## src/rtl/benes_cfg_scheduler_if.sv

```systemverilog
// benes_cfg_scheduler_if
//
// Configuration load channel into the Benes scheduler's shadow bank.
//   cfg_valid  : requester has a beat on the bus
//   cfg_ready  : scheduler can take a load/commit beat this cycle
//   cfg_stage  : target stage row for cfg_data
//   cfg_data   : switch word, bit i = cross for switch i of that stage
//   cfg_commit : this beat also starts the skewed apply of the shadow bank
//
// master modport is the requester side, slave modport is the scheduler side.
interface benes_cfg_scheduler_if #(
    parameter int SW_PER_STAGE = 8
);
    logic                    cfg_valid;
    logic                    cfg_ready;
    logic [2:0]              cfg_stage;
    logic [SW_PER_STAGE-1:0] cfg_data;
    logic                    cfg_commit;

    modport master (
        output cfg_valid,
        output cfg_stage,
        output cfg_data,
        output cfg_commit,
        input  cfg_ready
    );

    modport slave (
        input  cfg_valid,
        input  cfg_stage,
        input  cfg_data,
        input  cfg_commit,
        output cfg_ready
    );
endinterface

```

## src/rtl/benes_cfg_scheduler.sv

```systemverilog
// benes_cfg_scheduler
//
// Configuration scheduler for a pipelined 16x16 Benes network (7 stages of
// 8 2x2 switches). Switch words are loaded into a shadow bank over the cfg
// channel; a commit beat copies the shadow into the active bank as a skewed
// wavefront so that every stage flips exactly when the first post-commit
// data wave arrives there. Data-wave validity is tracked alongside.
//
// Ports:
//   clk, rst    : clock, asynchronous active-high reset
//   cfg         : load channel (slave side of benes_cfg_scheduler_if)
//   in_valid    : a data wave enters the network this cycle
//   switch_set  : active per-stage switch words driven to the network
//   out_valid   : network output carries a valid wave this cycle
//   busy        : skewed apply in progress
//   cfg_err     : one-cycle pulse after an accepted beat with an
//                 out-of-range stage index
//
// Optional feature macro BENES_CFG_READBACK_EN adds rb_stage/rb_sel inputs
// and a registered rb_data output reading back the shadow (rb_sel=0) or the
// active (rb_sel=1) bank.
module benes_cfg_scheduler #(
    parameter int NUM_STAGES   = 7,
    parameter int SW_PER_STAGE = 8,
    parameter int STAGE_LAT    = 2
) (
    input  logic                                     clk,
    input  logic                                     rst,
    benes_cfg_scheduler_if.slave                     cfg,
    input  logic                                     in_valid,
    output logic [NUM_STAGES-1:0][SW_PER_STAGE-1:0]  switch_set,
    output logic                                     out_valid,
    output logic                                     busy,
`ifdef BENES_CFG_READBACK_EN
    input  logic [2:0]                               rb_stage,
    input  logic                                     rb_sel,
    output logic [SW_PER_STAGE-1:0]                  rb_data,
`endif
    output logic                                     cfg_err
);

    localparam int NET_LAT    = NUM_STAGES * STAGE_LAT - 1;
    localparam int APPLY_LAST = (NUM_STAGES - 1) * STAGE_LAT;
    localparam int CNT_W      = $clog2(APPLY_LAST + 1);

    typedef enum logic {LOAD, APPLY} state_t;

    state_t                                  state;
    logic [CNT_W-1:0]                        count;
    logic                                    ready_q;
    logic [NUM_STAGES-1:0][SW_PER_STAGE-1:0] shadow;
    logic [NUM_STAGES-1:0][SW_PER_STAGE-1:0] active;
    logic [NET_LAT-1:0]                      valid_pipe;

    logic accept;
    logic stage_ok;
    logic wr_en;

    assign accept        = cfg.cfg_valid && ready_q;
    assign stage_ok      = 32'(cfg.cfg_stage) < NUM_STAGES;
    assign wr_en         = accept && stage_ok;
    assign cfg.cfg_ready = ready_q;
    assign switch_set    = active;
    assign out_valid     = valid_pipe[NET_LAT-1];

    // Shadow bank: written only by accepted in-range beats. Ready is low for
    // the whole apply, so the rows being copied cannot change underneath it.
    always_ff @(posedge clk or posedge rst) begin
        if (rst) begin
            shadow <= '0;
        end else if (wr_en) begin
            shadow[cfg.cfg_stage] <= cfg.cfg_data;
        end
    end

    // Apply FSM. Stage 0 is loaded on the commit edge itself (forwarding the
    // commit beat's own write), and stage k is loaded on the edge where the
    // count reaches k*STAGE_LAT, so stage k changes in the same cycle the
    // first post-commit wave enters it. The FSM returns to LOAD once the last
    // stage has been visible for its first cycle.
    always_ff @(posedge clk or posedge rst) begin
        if (rst) begin
            state   <= LOAD;
            count   <= '0;
            ready_q <= 1'b1;
            busy    <= 1'b0;
            active  <= '0;
        end else begin
            case (state)
                LOAD: begin
                    if (accept && cfg.cfg_commit) begin
                        state   <= APPLY;
                        count   <= '0;
                        ready_q <= 1'b0;
                        busy    <= 1'b1;
                        if (wr_en && cfg.cfg_stage == 3'd0) begin
                            active[0] <= cfg.cfg_data;
                        end else begin
                            active[0] <= shadow[0];
                        end
                    end
                end
                APPLY: begin
                    for (int k = 1; k < NUM_STAGES; k++) begin
                        if (32'(count) + 1 == k * STAGE_LAT) begin
                            active[k] <= shadow[k];
                        end
                    end
                    if (32'(count) == APPLY_LAST) begin
                        state   <= LOAD;
                        count   <= '0;
                        ready_q <= 1'b1;
                        busy    <= 1'b0;
                    end else begin
                        count <= count + 1'b1;
                    end
                end
                default: begin
                    state   <= LOAD;
                    ready_q <= 1'b1;
                    busy    <= 1'b0;
                end
            endcase
        end
    end

    // Error pulse: one cycle after any accepted beat whose stage index has no
    // matching row. The write itself is dropped by wr_en.
    always_ff @(posedge clk or posedge rst) begin
        if (rst) begin
            cfg_err <= 1'b0;
        end else begin
            cfg_err <= accept && !stage_ok;
        end
    end

    // Validity shadow of the data path: in_valid delayed by the network
    // latency, running regardless of the apply state.
    always_ff @(posedge clk or posedge rst) begin
        if (rst) begin
            valid_pipe <= '0;
        end else begin
            valid_pipe <= {valid_pipe[NET_LAT-2:0], in_valid};
        end
    end

`ifdef BENES_CFG_READBACK_EN
    // Registered readback of either bank; rows that do not exist read as 0.
    always_ff @(posedge clk or posedge rst) begin
        if (rst) begin
            rb_data <= '0;
        end else if (32'(rb_stage) >= NUM_STAGES) begin
            rb_data <= '0;
        end else if (rb_sel) begin
            rb_data <= active[rb_stage];
        end else begin
            rb_data <= shadow[rb_stage];
        end
    end
`endif

endmodule

```

## src/flat_wrapper.sv

```systemverilog
// flat-port wrapper written by rule: the top's interface ports become plain ports
module benes_cfg_scheduler_flat 
#(
    parameter int NUM_STAGES   = 7,
    parameter int SW_PER_STAGE = 8,
    parameter int STAGE_LAT    = 2
)
  (clk, rst, in_valid, switch_set, out_valid, busy, cfg_err, cfg_cfg_valid, cfg_cfg_stage, cfg_cfg_data, cfg_cfg_commit, cfg_cfg_ready);
  benes_cfg_scheduler_if #(.SW_PER_STAGE(SW_PER_STAGE)) cfg_i ();
  input  logic clk;
  input  logic rst;
  input  logic in_valid;
  output logic [NUM_STAGES-1:0][SW_PER_STAGE-1:0] switch_set;
  output logic out_valid;
  output logic busy;
  output logic cfg_err;
  input wire logic [$bits(cfg_i.cfg_valid)-1:0] cfg_cfg_valid;
  input wire logic [$bits(cfg_i.cfg_stage)-1:0] cfg_cfg_stage;
  input wire logic [$bits(cfg_i.cfg_data)-1:0] cfg_cfg_data;
  input wire logic [$bits(cfg_i.cfg_commit)-1:0] cfg_cfg_commit;
  output wire logic [$bits(cfg_i.cfg_ready)-1:0] cfg_cfg_ready;
  assign cfg_i.cfg_valid = cfg_cfg_valid;
  assign cfg_i.cfg_stage = cfg_cfg_stage;
  assign cfg_i.cfg_data = cfg_cfg_data;
  assign cfg_i.cfg_commit = cfg_cfg_commit;
  assign cfg_cfg_ready = cfg_i.cfg_ready;
  benes_cfg_scheduler #(.NUM_STAGES(NUM_STAGES), .SW_PER_STAGE(SW_PER_STAGE), .STAGE_LAT(STAGE_LAT)) u_core (.clk(clk), .rst(rst), .cfg(cfg_i), .in_valid(in_valid), .switch_set(switch_set), .out_valid(out_valid), .busy(busy), .cfg_err(cfg_err));
endmodule
```

## config.mk

```make
export PLATFORM = ihp-sg13g2
export DESIGN_NAME = benes_cfg_scheduler_flat
export DESIGN_NICKNAME = d
export VERILOG_FILES = /design/src/rtl/benes_cfg_scheduler_if.sv /design/src/rtl/benes_cfg_scheduler.sv /design/src/flat_wrapper.sv
export SDC_FILE = /design/constraint.sdc
export NUM_CORES = 1
export LEC_CHECK = 0
export ABC_AREA = 1
export BUFFER_PORTS_ARGS = -buffer_cell sg13g2_buf_2
export CAP_MARGIN = 20
export CORE_MARGIN = 24
export CORE_UTILIZATION = 57
export CTS_BUF_LIST = sg13g2_buf_4 sg13g2_buf_8
export CTS_CLUSTER_DIAMETER = 30
export DETAILED_ROUTE_END_ITERATION = 7
export PLACE_DENSITY = 0.89
export SYNTH_ARGS = -nofsm -noshare
export SYNTH_HDL_FRONTEND = slang
export SYNTH_SLANG_ARGS = --single-unit
```

## constraint.sdc

```tcl
create_clock -name clk -period 3.9 [get_ports clk]
set_input_delay 0.39 -clock clk [delete_from_list [all_inputs] [get_ports clk]]
set_output_delay 0.39 -clock clk [all_outputs]
set_load 0.02 [all_outputs]
```

Word-level counts from Yosys, hierarchy flattened:

Cells that the tools add are included.

* register bits after elaboration: 133
* latch bits: 0
* RAM bits: 0
* memory bits (read-only): 0
* input bits: 16
* word-level logic and storage cells: 67
* memories: 0

* $add $sub $neg: 2
* multiply operators: 0
* div/mod/pow operators: 0
* $lt $le $gt $ge: 3
* equal/unequal tests: 9
* shifts and indexed selects: 0
* muxes and demuxes: 16
* bitwise logic cells: 1
* reductions and logical operators: 16

Operator list (number)
* equality test 32 x 4 -> 1 bit (second input constant): 3
* equality test 32 x 3 -> 1 bit (second input constant): 2
* bitwise mux 56 bit: 1
* equality test 32 x 2 -> 1 bit (second input constant): 1
* demux 8 bit (select 3 bit): 1
* 2-to-1 mux 8 bit: 2
* AND reduction 2 bit: 8
* 2-to-1 mux 4 bit: 2
* case mux 4 bit (2 select lines): 1
* logical AND 1 bit: 6
* 2-to-1 mux 1 bit: 6
* case mux 1 bit (2 select lines): 3
* adder 4 x 1 -> 5 bit (second input constant): 1
* adder 4 x 1 -> 4 bit (second input constant): 1
* equality test 4 bit (second input constant): 1
* less-than comparator 3 x 4 -> 1 bit (second input constant): 1
* greater-or-equal comparator 3 x 1 -> 1 bit (second input constant): 1
* logical NOT 3 bit: 1
* less-than comparator 3 bit (second input constant): 1
* != test 2 x 1 -> 1 bit (second input constant): 1
* != test 2 bit (second input constant): 1
* logical NOT 1 bit: 1
* inverter 1 bit: 1

Depth between registers and ports, before layout:

Gate-level depths: netlist of run 1.

* word-level depth: 5
* gate-level depth with buffers: 8

Worst setup path after synthesis of run 1:

OpenSTA, ideal clock, no wires.

* path kind: input -> register
* start point: input port cfg_cfg_valid
* end point: register u_core.active, in the netlist u_core.switch_set[0]
* library setup time: 0.117 ns
* arrival: 0.959 ns
* required time: 3.783 ns
* path slack: 2.824 ns
* stages: 8
* buffers on the path: 2
* cells stage by stage: inv_1 > nor2_2 > nand3_1 > buf_2 > inv_2 > buf_2 > nand3_1 > nand2_1

* longest elaborated chain between the ends: 4

RTL lines
* start, declared: RTL line flat_wrapper.sv:17 `input wire logic [$bits(cfg_i.cfg_valid)-1:0] cfg_cfg_valid;`
* logical AND 1 bit *: RTL line benes_cfg_scheduler.sv:59 `assign accept = cfg.cfg_valid && ready_q;`
* logical AND 1 bit: RTL line benes_cfg_scheduler.sv:61 `assign wr_en = accept && stage_ok;`
* logical AND 1 bit: RTL line benes_cfg_scheduler.sv:96 `if (wr_en && cfg.cfg_stage == 3'd0) begin`
* 2-to-1 mux 8 bit: RTL line benes_cfg_scheduler.sv:96
* end signal, assigned by index: RTL line benes_cfg_scheduler.sv:106 `active[k] <= shadow[k];`
* end, declared: RTL line benes_cfg_scheduler.sv:52 `logic [NUM_STAGES-1:0][SW_PER_STAGE-1:0] active;`

Mark *: on every way between the ends. The rest lies on a longest branch, timed or not.
A chain may end at the register's enable or synchronous reset.

Worst setup path in the final report of run 1:

* start point: register u_core.ready_q, in the netlist u_core.cfg.cfg_ready
* end point: register u_core.shadow[36] in the netlist's numbering

* longest elaborated chain between the ends: 2

RTL lines
* start, declared: RTL line benes_cfg_scheduler.sv:50 `logic ready_q;`
* start signal, assigned: RTL line benes_cfg_scheduler.sv:85 `ready_q <= 1'b1;`
* start signal, assigned: RTL line benes_cfg_scheduler.sv:94 `ready_q <= 1'b0;`
* start signal, assigned: RTL line benes_cfg_scheduler.sv:112 `ready_q <= 1'b1;`
* logical AND 1 bit: RTL line benes_cfg_scheduler.sv:59
* logical AND 1 bit: RTL line benes_cfg_scheduler.sv:61
* end signal, assigned by index: RTL line benes_cfg_scheduler.sv:72 `shadow[cfg.cfg_stage] <= cfg.cfg_data;`
* end, declared: RTL line benes_cfg_scheduler.sv:51 `logic [NUM_STAGES-1:0][SW_PER_STAGE-1:0] shadow;`

Every way passes these cells.

==> metrics, run 1 <==
Seq/Total Area, Yosys 0.689; Pleak between 300 and 400 nW; # nets final ~650; GRT Resource Usage Total 0.0792; most frequent cell after synthesis dfrbpq_1; grt ovf 0; Syn Area/Cell about 20 um2; post-synthesis register bit count between 100 and 150; routed via count a little under 4000; syn nets around 500; Pre-antenna DRT Iters 4; Taps Inserted 0; Cell variety after synth 23; Pwr Total 4.68 mW; Pins Over Slew Limit 0; Util after Layout 0.697; Worst Hold Slack 0.0573 ns; Post-Route WL between 15 and 20 mm; die height approximately 180 um; Critical Path AT around 1.6 ns; WP data required 4.19 ns; Fillers between 600 and 700; worst r2r src u_core.cfg.cfg_ready; Reg2Reg Setup Slack between 2 and 3 ns; maxcap violations 0; I/O pins 76; cells resized by post-CTS repair 0; DR iter-0 viols 171; most instantiated cells after synthesis 133 x dfrbpq_1, 118 x nand2_1, 73 x o21ai_1, 48 x inv_1, 31 x nand3_1; endpoints failing setup 0; Root Driver buf_4; CP Launch Type register; clk sink count about 130; failing checks fanout limit; antenna diode count 0; CTS HTree Levels 5; yosys warns 1; Post-Synthesis Cells between 400 and 500; HP Start in_valid; worst vdd ir 3.92 mV; initial antenna violation count 0; global placer's final weighted congestion roughly 0.52; synth top area cells dfrbpq_1 69%, nand2_1 9.1%, o21ai_1 7.0%, mux2_1 3.1%, nand3_1 3.0%; Power Dens Cells between 400 and 500 mW/mm2; first-pass GRT wire length 27.8 mm; synthesized cell area roughly 0.0095 mm2; port buffer count 75; RSZ-0062 raised after global routing no; fmax between 700 and 800 MHz; crit path capture type register; outcome finished with violations; hpwl dp 12.9 mm; Worst Hold End u_core.valid_pipe[0]; Initial Util 0.590; Rel. slew slack 0.867; Hold Path Depth 1; reg2reg end u_core.shadow[36]; remaining antenna violation count after routing 0; worst reg-to-reg path cell count 5; setup TNS 0 ns; worst-skew pair later-pin latency about 0.43 ns; CTS Buf Count 49; Tmin final between 1 and 1.5 ns; DIE WIDTH ~180 um; Synth area leader dfrbpq_1; Die Area roughly 0.031 mm2; CTS tree done; layout cell share with drive strength beyond 1 0.220; CTS clk-pin slew, worst paths 0.04 ns; Syn-to-layout area delta 18.2%; final worst-path cycle share 0.346; core footprint around 0.016 mm2; number of buffers added for setup after CTS 0; vias per inst slightly above 6; Crit Path Max Fanout 8; FP Rows 33; endpoints failing hold 0; Yosys top cell area share 0.689; DR DRC count 0; Clock Path Buffers 3; largest net degree at the start of global routing 17; Worst Tran Pin Value 0.335 ns; wire length per cell about 28 um; CTS Hold Buffers Added 0; number of global-route vias before repair ~4000; Top FF cell, synth dfrbpq_1; final setup skew 0.0135 ns; Worst Setup Path Type reg -> reg; max-fanout violation count 1; Hold Path Class in -> reg
-- metrics by stage --
stage | instances | area [um2] | setup slack (ns)
6_report | 635 | 11200 | 2.55
3_3_place_gp | 581 | 10300 | 2.30
2_1_floorplan | 479 | 9460 | 1.03
3_5_place_dp | 581 | 10300 | 2.21
5_1_grt | 635 | 11200 | 2.47
4_1_cts | 635 | 11200 | 2.58
-- state kept, by name, indices dropped and copies added (netlist names) --
| signal | flops |
|---|---|
| u_core.state | 1 |
| u_core.count | 4 |
| u_core.cfg.cfg_ready | 1 |
| u_core.switch_set | 56 |
| u_core.shadow | 56 |
| u_core.busy | 1 |
| u_core.cfg_err | 1 |
| u_core.valid_pipe | 13 |
-- how the worst max path moves through the flow --
stage,from,to,slack (ns),cells after the start
after floorplan,rst,u_core.busy,1.03,1
after global placement,rst,u_core.switch_set[28],2.30,6
after detailed placement,rst,u_core.switch_set[24],2.21,6
after CTS,u_core.cfg.cfg_ready,u_core.shadow[36],2.58,5
after global routing,u_core.cfg.cfg_ready,u_core.shadow[33],2.47,6
final,u_core.cfg.cfg_ready,u_core.shadow[36],2.55,5
-- critical path, cell delays in order (launching register included) --
cell and delay, ns:
dfrbpq_1 0.22, nor3_2 0.20, nand3_1 0.35, buf_1 0.19, buf_1 0.13, o21ai_1 0.11
-- cell type report --
cell class	instances	area, um2	share of cell area
Timing Repair Buffer	119	1000	0.0894
Sequential cell	133	6520	0.583
Multi-Input combinational cell	278	2500	0.223
Inverter	51	283	0.0253
Clock buffer	49	856	0.0766
Clock inverter	5	27.2	0.00243
-- layer usage --
layer	wire length, um	track usage
Metal4	624	0.00217
Metal2	9710	0.205
Metal3	7660	0.119
Metal5	36	0
-- where the power goes --
part           internal, mW  switching [mW]  total [mW]
sequential             2.58           0.198        2.78
combinational         0.361           0.549       0.910
clock                 0.612           0.382       0.995
total                  3.55            1.13        4.68
-- kinds of logic (layout without fill, tap and decap cells) --
kind of cell	after synthesis	after routing	share of synthesized area
AND/OR/NAND/NOR	182	182	0.156
flip-flops	133	133	0.689
AO/OA/AOI/OAI	78	78	0.0748
buffers and inverters	68	224	0.0474
multiplexers	16	16	0.0307
XOR/XNOR	2	2	0.00307
-- layout by cell type, fill, tap and decap left out --
master      n
buf_4      33
nand2_1   118
nor4_2      1
buf_1      44
nor2_2      2
nor2_1      6
and2_1      8
buf_2      75
mux2_1     16
inv_1      53
nor2b_2     1
buf_8      16
nor3_1      3
dfrbpq_1  133
inv_2       3
nand4_1     2
nor2b_1     1
a21oi_1     5
o21ai_1    73
nor3_2      1
xnor2_1     2
nand2_2     8
nand3_1    31
Power figures use the tool's default switching activity.
==> run 2, diff against run 1 <==
Clock period 3.9 ns to 1.3 ns, I/O delays scaled along.
==> metrics, run 2 (synthesized netlist as in run 1, its figures left out) <==
Tmin final 1.13 ns; Pleak around 370 nW; core footprint 0.0160 mm2; hpwl dp around 13 mm; global placer's final weighted congestion 0.538; Hold Path Class in -> reg; final setup skew 0.0121 ns; worst-skew pair later-pin latency between 0.4 and 0.5 ns; clk sink count around 130; DR DRC count 0; DR iter-0 viols approximately 160; remaining antenna violation count after routing 0; Die Area 0.0313 mm2; CP Launch Type register; antenna diode count 0; number of global-route vias before repair 3945; Worst Setup Path Type reg -> reg; WP data required 1.61 ns; first-pass GRT wire length between 20 and 30 mm; max-fanout violation count 1; Post-Route WL roughly 17 mm; Worst Tran Pin Value 0.326 ns; Clock Path Buffers 3; failing checks fanout limit; port buffer count 75; CTS clk-pin slew, worst paths about 0.040 ns; Reg2Reg Setup Slack about 0.17 ns; grt ovf 0; Rel. slew slack 0.870; commonest non-fill, non-tap cells in the layout 133 x dfrbpq_1, 118 x nand2_1, 80 x buf_2, 73 x o21ai_1, 52 x inv_1; Crit Path Max Fanout 8; CP startpoint u_core.cfg.cfg_ready; die height 177 um; crit path capture type register; CTS tree done; I/O pins 76; vias per inst 5.85; commonest non-fill, non-tap cell in the layout dfrbpq_1; CTS Buf Count 49; CTS HTree Levels 5; GRT Resource Usage Total 0.0777; endpoints failing setup 0; DIE WIDTH ~180 um; Power Dens Cells roughly 1200 mW/mm2; Design Area, Final 0.0115 mm2; final worst-path cycle share 0.866; routed via count between 3000 and 4000; Fillers roughly 680; initial antenna violation count 0; Pins Over Slew Limit 0; layout cell share with drive strength beyond 1 0.223; outcome finished with violations; worst vdd ir about 16 mV; setup TNS 0 ns; Root Driver buf_4; wire length per cell approximately 26 um; DP Area around 0.010 mm2; RSZ-0062 raised after global routing no; largest net degree at the start of global routing 17; Syn-to-layout area delta 21.5%; Critical Path AT approximately 1.4 ns; HP Start cfg_cfg_stage[0]; endpoints failing hold 0; FP Rows 33; number of buffers added for setup after CTS 0; Taps Inserted 0; Pre-antenna DRT Iters 4; fmax 888 MHz; # nets final between 600 and 700; Initial Util 0.590; maxcap violations 0; worst r2r src u_core.cfg.cfg_ready
==> run 2: cell count changes in the layout (fill, tap and decap cells not counted), sizes merged <==
| cell | change |
|---|---|
| dlygate4sd3 | +13 |
| buf | +11 |
==> run 2: cell type report <==
| type | count | area (um2) | share of cell area |
|---|---|---|---|
| Sequential cell | 133 | 6520 | 0.567 |
| Clock buffer | 49 | 856 | 0.0745 |
| Multi-Input combinational cell | 278 | 2500 | 0.217 |
| Clock inverter | 5 | 27.2 | 0.00237 |
| Inverter | 51 | 288 | 0.0251 |
| Timing Repair Buffer | 143 | 1310 | 0.114 |
==> run 2: per-layer routing <==
| metal | routed length [um] | track usage | vias up |
|---|---|---|---|
| Metal2 | 9320 | 0.198 | 1733 |
| Metal3 | 7390 | 0.120 | 102 |
| Metal1 | - | - | 2016 |
| Metal5 | 48 | 0 | - |
| Metal4 | 682 | 0.000723 | 5 |
==> run 2: worst max-delay path, cell delays in order (launching register included) <==
cell and delay (ns):
dfrbpq_1 0.23, nor3_2 0.20, buf_1 0.20, nand2_2 0.16, nand2_1 0.08, nand3_1 0.09
nand2_1 0.05
==> run 2: worst paths after layout <==
path,end,cells after the start
worst max-delay path,u_core.switch_set[1],6
worst min-delay path,u_core.shadow[26],3
worst max register to register,u_core.switch_set[1],6
worst min register to register,u_core.valid_pipe[8],0
max in group asynchronous,u_core.switch_set[18],4
min in group asynchronous,u_core.switch_set[37],3
==> run 2: repair_timing <==
item	4_1_cts	5_1_grt
hold buffers	13	0
endpoints found under the hold margin	19	0
resized for setup	0	0
==> run 2: where the power goes <==
part	internal [mW]	switching, mW
clock	1.84	1.13
combinational	1.11	1.63
sequential	7.74	0.574
==> run 2: per-stage QoR <==
step | cells | setup slack, ns | power [mW] | util | hold WS [ns]
2_1_floorplan | 479 | 0.384 | 9.91 | - | 0.162
3_3_place_gp | 592 | 0.245 | 10.9 | 0.648 | 0.185
3_5_place_dp | 592 | 0.198 | 11.1 | 0.648 | 0.186
4_1_cts | 659 | 0.189 | 14.1 | 0.716 | 0.0156
5_1_grt | 659 | 0.0811 | 14.7 | 0.716 | 0.0212
6_report | 659 | 0.174 | 14.0 | 0.716 | 0.0301
